===== src/rtl/dmem_arbiter_if.sv =====
// Signal bundle joining the core port, the loader port and the DMEM macro.
// slave = arbiter view, master = requesters plus memory view.
interface dmem_arbiter_if #(
    parameter int ADDR_W = 10,
    parameter int DATA_W = 32
);
    // port 0: core load/store
    logic              req0;
    logic              we0;
    logic [ADDR_W-1:0] addr0;
    logic [DATA_W-1:0] wdata0;
    logic              gnt0;
    logic              rvalid0;
    logic [DATA_W-1:0] rdata0;
    logic              stall_core;
    // port 1: debug/loader master
    logic              req1;
    logic              we1;
    logic [ADDR_W-1:0] addr1;
    logic [DATA_W-1:0] wdata1;
    logic              lock1;
    logic              gnt1;
    logic              rvalid1;
    logic [DATA_W-1:0] rdata1;
    // DMEM macro side
    logic [ADDR_W-1:0] mem_addr;
    logic [DATA_W-1:0] mem_wdata;
    logic              mem_we;
    logic [DATA_W-1:0] mem_rdata;

    modport slave (
        input  req0, we0, addr0, wdata0,
        input  req1, we1, addr1, wdata1, lock1,
        input  mem_rdata,
        output gnt0, rvalid0, rdata0, stall_core,
        output gnt1, rvalid1, rdata1,
        output mem_addr, mem_wdata, mem_we
    );

    modport master (
        output req0, we0, addr0, wdata0,
        output req1, we1, addr1, wdata1, lock1,
        output mem_rdata,
        input  gnt0, rvalid0, rdata0, stall_core,
        input  gnt1, rvalid1, rdata1,
        input  mem_addr, mem_wdata, mem_we
    );
endinterface


===== src/rtl/dmem_arbiter.sv =====
// Two-port arbiter for the single-port DMEM: round-robin, loader burst lock,
// and a starvation guard that forces a core grant after MAX_WAIT denials.
module dmem_arbiter #(
    parameter int ADDR_W   = 10,
    parameter int DATA_W   = 32,
    parameter int MAX_WAIT = 8
) (
    input  logic           CLK,
    input  logic           RSTn,
    dmem_arbiter_if.slave  bus
);
    localparam logic [7:0] MAX_W = 8'(MAX_WAIT);

    logic              last_gnt_q, last_gnt_d;
    logic [7:0]        wait_cnt_q, wait_cnt_d;
    logic              rvalid0_q, rvalid0_d;
    logic              rvalid1_q, rvalid1_d;
    logic              gnt0, gnt1;
    logic [ADDR_W-1:0] addr_mux;
    logic [DATA_W-1:0] wdata_mux;

    // Grants are gated by RSTn directly so nothing reaches DMEM while in reset.
    always_comb begin
        gnt0 = 1'b0;
        gnt1 = 1'b0;
        if (RSTn) begin
            if (bus.req0 && bus.req1) begin
                if (last_gnt_q && bus.lock1 && (wait_cnt_q < MAX_W))
                    gnt1 = 1'b1;
                else if (last_gnt_q)
                    gnt0 = 1'b1;
                else
                    gnt1 = 1'b1;
            end else begin
                gnt0 = bus.req0;
                gnt1 = bus.req1;
            end
        end
    end

    always_comb begin
        last_gnt_d = last_gnt_q;
        if (gnt0)
            last_gnt_d = 1'b0;
        else if (gnt1)
            last_gnt_d = 1'b1;

        // Counts consecutive core denials; any core grant or idle core clears it.
        wait_cnt_d = '0;
        if (bus.req0 && !gnt0)
            wait_cnt_d = (wait_cnt_q < MAX_W) ? wait_cnt_q + 8'd1 : wait_cnt_q;

        rvalid0_d = gnt0 & ~bus.we0;
        rvalid1_d = gnt1 & ~bus.we1;
    end

    always_ff @(posedge CLK or negedge RSTn) begin
        if (!RSTn) begin
            last_gnt_q <= 1'b1;
            wait_cnt_q <= '0;
            rvalid0_q  <= 1'b0;
            rvalid1_q  <= 1'b0;
        end else begin
            last_gnt_q <= last_gnt_d;
            wait_cnt_q <= wait_cnt_d;
            rvalid0_q  <= rvalid0_d;
            rvalid1_q  <= rvalid1_d;
        end
    end

    assign addr_mux  = gnt1 ? bus.addr1  : bus.addr0;
    assign wdata_mux = gnt1 ? bus.wdata1 : bus.wdata0;

    assign bus.gnt0       = gnt0;
    assign bus.gnt1       = gnt1;
    assign bus.stall_core = bus.req0 & ~gnt0;
    assign bus.mem_addr   = addr_mux;
    assign bus.mem_wdata  = wdata_mux;
    assign bus.mem_we     = (gnt0 & bus.we0) | (gnt1 & bus.we1);
    assign bus.rvalid0    = rvalid0_q;
    assign bus.rvalid1    = rvalid1_q;
    assign bus.rdata0     = bus.mem_rdata;
    assign bus.rdata1     = bus.mem_rdata;
endmodule


===== src/flat_wrapper.sv =====
// flat-port wrapper written by rule: the top's interface ports become plain ports
module dmem_arbiter_flat 
#(
    parameter int ADDR_W   = 10,
    parameter int DATA_W   = 32,
    parameter int MAX_WAIT = 8
)
  (CLK, RSTn, bus_req0, bus_we0, bus_addr0, bus_wdata0, bus_req1, bus_we1, bus_addr1, bus_wdata1, bus_lock1, bus_mem_rdata, bus_gnt0, bus_rvalid0, bus_rdata0, bus_stall_core, bus_gnt1, bus_rvalid1, bus_rdata1, bus_mem_addr, bus_mem_wdata, bus_mem_we);
  dmem_arbiter_if #(.ADDR_W(ADDR_W), .DATA_W(DATA_W)) bus_i ();
  input  logic CLK;
  input  logic RSTn;
  input wire logic [$bits(bus_i.req0)-1:0] bus_req0;
  input wire logic [$bits(bus_i.we0)-1:0] bus_we0;
  input wire logic [$bits(bus_i.addr0)-1:0] bus_addr0;
  input wire logic [$bits(bus_i.wdata0)-1:0] bus_wdata0;
  input wire logic [$bits(bus_i.req1)-1:0] bus_req1;
  input wire logic [$bits(bus_i.we1)-1:0] bus_we1;
  input wire logic [$bits(bus_i.addr1)-1:0] bus_addr1;
  input wire logic [$bits(bus_i.wdata1)-1:0] bus_wdata1;
  input wire logic [$bits(bus_i.lock1)-1:0] bus_lock1;
  input wire logic [$bits(bus_i.mem_rdata)-1:0] bus_mem_rdata;
  output wire logic [$bits(bus_i.gnt0)-1:0] bus_gnt0;
  output wire logic [$bits(bus_i.rvalid0)-1:0] bus_rvalid0;
  output wire logic [$bits(bus_i.rdata0)-1:0] bus_rdata0;
  output wire logic [$bits(bus_i.stall_core)-1:0] bus_stall_core;
  output wire logic [$bits(bus_i.gnt1)-1:0] bus_gnt1;
  output wire logic [$bits(bus_i.rvalid1)-1:0] bus_rvalid1;
  output wire logic [$bits(bus_i.rdata1)-1:0] bus_rdata1;
  output wire logic [$bits(bus_i.mem_addr)-1:0] bus_mem_addr;
  output wire logic [$bits(bus_i.mem_wdata)-1:0] bus_mem_wdata;
  output wire logic [$bits(bus_i.mem_we)-1:0] bus_mem_we;
  assign bus_i.req0 = bus_req0;
  assign bus_i.we0 = bus_we0;
  assign bus_i.addr0 = bus_addr0;
  assign bus_i.wdata0 = bus_wdata0;
  assign bus_i.req1 = bus_req1;
  assign bus_i.we1 = bus_we1;
  assign bus_i.addr1 = bus_addr1;
  assign bus_i.wdata1 = bus_wdata1;
  assign bus_i.lock1 = bus_lock1;
  assign bus_i.mem_rdata = bus_mem_rdata;
  assign bus_gnt0 = bus_i.gnt0;
  assign bus_rvalid0 = bus_i.rvalid0;
  assign bus_rdata0 = bus_i.rdata0;
  assign bus_stall_core = bus_i.stall_core;
  assign bus_gnt1 = bus_i.gnt1;
  assign bus_rvalid1 = bus_i.rvalid1;
  assign bus_rdata1 = bus_i.rdata1;
  assign bus_mem_addr = bus_i.mem_addr;
  assign bus_mem_wdata = bus_i.mem_wdata;
  assign bus_mem_we = bus_i.mem_we;
  dmem_arbiter #(.ADDR_W(ADDR_W), .DATA_W(DATA_W), .MAX_WAIT(MAX_WAIT)) u_core (.CLK(CLK), .RSTn(RSTn), .bus(bus_i));
endmodule

===== config.mk =====
export PLATFORM = asap7
export DESIGN_NAME = dmem_arbiter_flat
export DESIGN_NICKNAME = d
export VERILOG_FILES = /design/src/rtl/dmem_arbiter_if.sv /design/src/rtl/dmem_arbiter.sv /design/src/flat_wrapper.sv
export SDC_FILE = /design/constraint.sdc
export NUM_CORES = 1
export LEC_CHECK = 0
export ABC_AREA = 1
export BUFFER_PORTS_ARGS = -buffer_cell BUFx4_ASAP7_75t_R
export CORE_AREA = 1.2 1.2 10 10.2
export CORNER = BC
export DETAILED_ROUTE_END_ITERATION = 7
export DIE_AREA = 0 0 11.2 11.4
export PLACE_DENSITY_LB_ADDON = 0.05
export SETUP_SLACK_MARGIN = 50.0
export SKIP_CTS_REPAIR_TIMING = 1
export SLEW_MARGIN = 20
export SYNTH_ARGS = -nofsm -noshare
export SYNTH_HDL_FRONTEND = slang
export SYNTH_SLANG_ARGS = --single-unit

===== constraint.sdc =====
# times in ps, capacitances in fF
create_clock -name CLK -period 270 [get_ports CLK]
set_clock_uncertainty 5 [all_clocks]
set_input_delay 27 -clock CLK [delete_from_list [all_inputs] [get_ports CLK]]
set_output_delay 27 -clock CLK [all_outputs]
set_load 5 [all_outputs]

==> results.md <==
- Vias per inst: 5.33
- Hold Crit Endpoint: u_core.bus.rvalid0$_DFF_PN0_
- Startpoint types: flop
- CTS H-tree depth: 1
- Routed WL: 796 µm
- Worst EP arrival: 229 ps
- Setup CP Type: flop to primary output
- Synth warnings: 1
- Reg power frac: 0.116
- Die X: 11.2 µm
- Pint: 0.203 mW
- Max Root-Sink Buffers: 2
- Detail Route M4 WL: 105 µm
- M2 WL: 282 µm
- Vias in the first global route: 2191
- TritonCTS Buffers: 3
- Flop2flop setup slack: 70 ps
- Root Buffer: BUFx2
- Number of synthesized register bits: 11
- Fin. Hold Viols: 0
- Critical Path RT: 238 ps
- Run status: finished clean
- CP Max Fanout: 8
- Dpl hpwl: 601 µm
- GRT Total Usage: 0.0629
- Pre-CTS setup slack: 33.0 ps
- Slowest stage cell, crit path: DFFASRHQNx1
- Hold crit path type: input port to flop
- Worst slew margin: 0.873
- Clock latency on the worst-skew pair: 30 ps
- Hold Startpoint: bus_we0
- CP cell instances: BUFx3 > NAND3x2 > NOR2x2 > AOI21x1 > AOI21x1 > BUFx6f > BUFx12f > NAND2x2 > NAND2x2 > BUFx6f
- Clk sinks: 11
- Tmin final: 261 ps
- Hold-critical path depth: 2
- Clk pwr share: 0.114
- CTS tree: done
- Pins Over Slew Limit: 0
- Worst vdd ir: 0.00139 V
- Area share of the largest cell type after synthesis: 0.290
- Worst R2R Start: u_core.wait_cnt_q[3]$_DFFE_PN0P_
- Share of layout cells above drive strength 1: 0.700
- Antenna Violating Nets Remaining: 0
- Via count: 2330
- Reg clk slew, reported paths: 16 ps
- Die Y: 11.4 µm
- Die Area: 128 µm²
- Setup crit end kind: primary output
- Largest net degree at the start of global routing: 35
- Port buffer count: 138
- Initial Util: 0.375
- Lkg Pwr: 36.8 nW
- Max cap viols: 0
- Synth top area cells: NAND2x1 (29%), NAND2x2 (20%), BUFx2 (16%)
- Gate power share: 0.771
- Seq/Total Area, Yosys: 0.147
- R2r worst-path depth: 9
- Ports: 235
- Worst-Margin Slew: 40.6 ps
- Max Fclk: 3830 MHz
- FF-to-FF End: u_core.last_gnt_q$_DFFE_PN1P_
- Diode count: 0
- Sw Share: 0.433
- Placeable Area: 75.6 µm²
- Mean Syn Cell Area: 0.108 µm²
- FP Rows: 32
- Final Wtd Congestion: 0.531
- Max incr delay on CP: 47 ps
- Nets: 497
- Per-cell routed wire length: 1.82 µm
- DRC: 0
- Synth area leader: NAND2x1
- WL M3: 321 µm
- Switching Power: 0.155 mW
- Mapped Cells: 263
- Synth-to-layout area growth: 68.6%
- Design Area, Final: 47.8 µm²
- DR iter-0 viols: 27
- RSZ-0062 raised after global routing: true
- Final setup viols: 0
- Number of distinct library cells after synthesis: 20
- GR Overflow Total: 0
- Placed Area: 39.2 µm²
- Global-route wire length before repair: 1050 µm
- Fin crit share: 0.966
- Post-Syn Area: 28.4 µm²
- Worst setup margin: 9.24 ps
- Pwr/cell area: 7470 nW/µm²
- TritonRoute pass-1 iters: 4
==> worst max-delay path by stage <==
stage / endpoint / start / slack [ps]
5_1_grt: bus_mem_wdata[30] / u_core.wait_cnt_q[3]$_DFFE_PN0P_ / 1
6_report: bus_mem_wdata[30] / u_core.wait_cnt_q[3]$_DFFE_PN0P_ / 9
3_5_place_dp: bus_mem_wdata[13] / u_core.wait_cnt_q[3]$_DFFE_PN0P_ / 33
2_1_floorplan: bus_mem_wdata[1] / u_core.wait_cnt_q[7]$_DFFE_PN0P_ / 59
4_1_cts: bus_mem_wdata[19] / u_core.wait_cnt_q[3]$_DFFE_PN0P_ / -0.8
3_3_place_gp: bus_mem_wdata[25] / u_core.wait_cnt_q[3]$_DFFE_PN0P_ / 35
==> final cells by class <==
class | instances | area, µm²
Tap cell | 64 | 1.87
Fill cell | 420 | 27.8
Clock buffer | 4 | 0.292
Tie cell | 11 | 0.481
Multi-Input combinational cell | 164 | 19.9
Sequential cell | 11 | 4.17
Inverter | 14 | 0.612
Timing Repair Buffer | 169 | 20.5
==> flip-flops by register name, indices dropped and copies added (netlist names) <==
register and flops:
u_core.last_gnt_q 1, u_core.wait_cnt_q 8, u_core.bus.rvalid0 1, u_core.bus.rvalid1 1
==> cells in the mapped netlist <==
library cell   n
BUFx12f        1
OAI21x1        4
AND2x2         2
NOR2x2         1
NOR2x1        12
INVx1         14
NOR3x1         1
TIEHIx1        1
DFFASRHQNx1   11
XOR2x2         1
AO21x1         3
OA21x2         1
AOI21x1        2
XNOR2x2        1
NAND3x2        1
NAND3x1        2
BUFx2         64
NAND2x2       39
NAND2x1       94
BUFx6f         8
==> power groups by stage <==
stage,Clock (mW),Sequential [mW],Combinational [mW]
after floorplan,0,0.0421,0.174
after global placement,0,0.0423,0.214
after detailed placement,0,0.0423,0.215
after CTS,0.0408,0.0413,0.215
after global routing,0.0431,0.0413,0.284
final,0.0406,0.0413,0.275
==> per-stage QoR <==
step	setup TNS [ps]	util	total power, mW	std cells	hold WS [ps]
finish	0	0.633	0.357	437	2.67
global route	0	0.633	0.369	437	1.79
CTS	-4.95	0.523	0.297	411	-7.69
detailed placement	0	0.519	0.257	407	31.8
global placement	0	0.519	0.257	407	31.5
floorplan	0	-	0.216	273	-3.79
==> cells by family after synthesis <==
| kind of cell | Yosys count | synth area share |
|---|---|---|
| other | 1 | 0.00154 |
| XOR/XNOR | 2 | 0.0113 |
| buffers and inverters | 87 | 0.237 |
| AO/OA/AOI/OAI | 10 | 0.0375 |
| flip-flops | 11 | 0.147 |
| AND/OR/NAND/NOR | 152 | 0.566 |
==> placed cells by master (no fill, tap or decap) <==
cell | Yosys | final
BUFx4f | 0 | 3
AOI21x1 | 2 | 2
BUFx16f | 0 | 1
XNOR2x2 | 1 | 1
OA21x2 | 1 | 1
NOR3x1 | 1 | 1
BUFx4 | 0 | 96
DFFASRHQNx1 | 11 | 11
BUFx12f | 1 | 7
NAND2x1 | 94 | 52
NAND2x2 | 39 | 81
AO21x1 | 3 | 3
NAND3x1 | 2 | 2
XOR2x2 | 1 | 1
BUFx3 | 0 | 14
OAI21x1 | 4 | 4
NAND3x2 | 1 | 1
INVx1 | 14 | 14
TIEHIx1 | 1 | 11
NOR2x1 | 12 | 12
AND2x2 | 2 | 2
BUFx2 | 64 | 5
NOR2x2 | 1 | 1
BUFx10 | 0 | 1
BUFx6f | 8 | 46
==> critical path: cells and delay by family (launching register included) <==
family / cells / cell delay [ps]
AOI/OAI and AO/OA: 2 / 29
buffers and inverters: 4 / 71
DFF: 1 / 47
and+or+nand+nor: 4 / 45
==> metal layers <==
layer | share of wire | global-route usage | up-vias
M1 | - | - | 922
M2 | 0.35 | 0.134 | 1087
M3 | 0.40 | 0.0978 | 167
M4 | 0.13 | 0.0357 | 124
M5 | 0.098 | 0.0440 | 30
M6 | 0.0088 | 0.00657 | 0
M7 | 0 | 0 | -
Note: power is estimated with default switching activity, not from simulation.
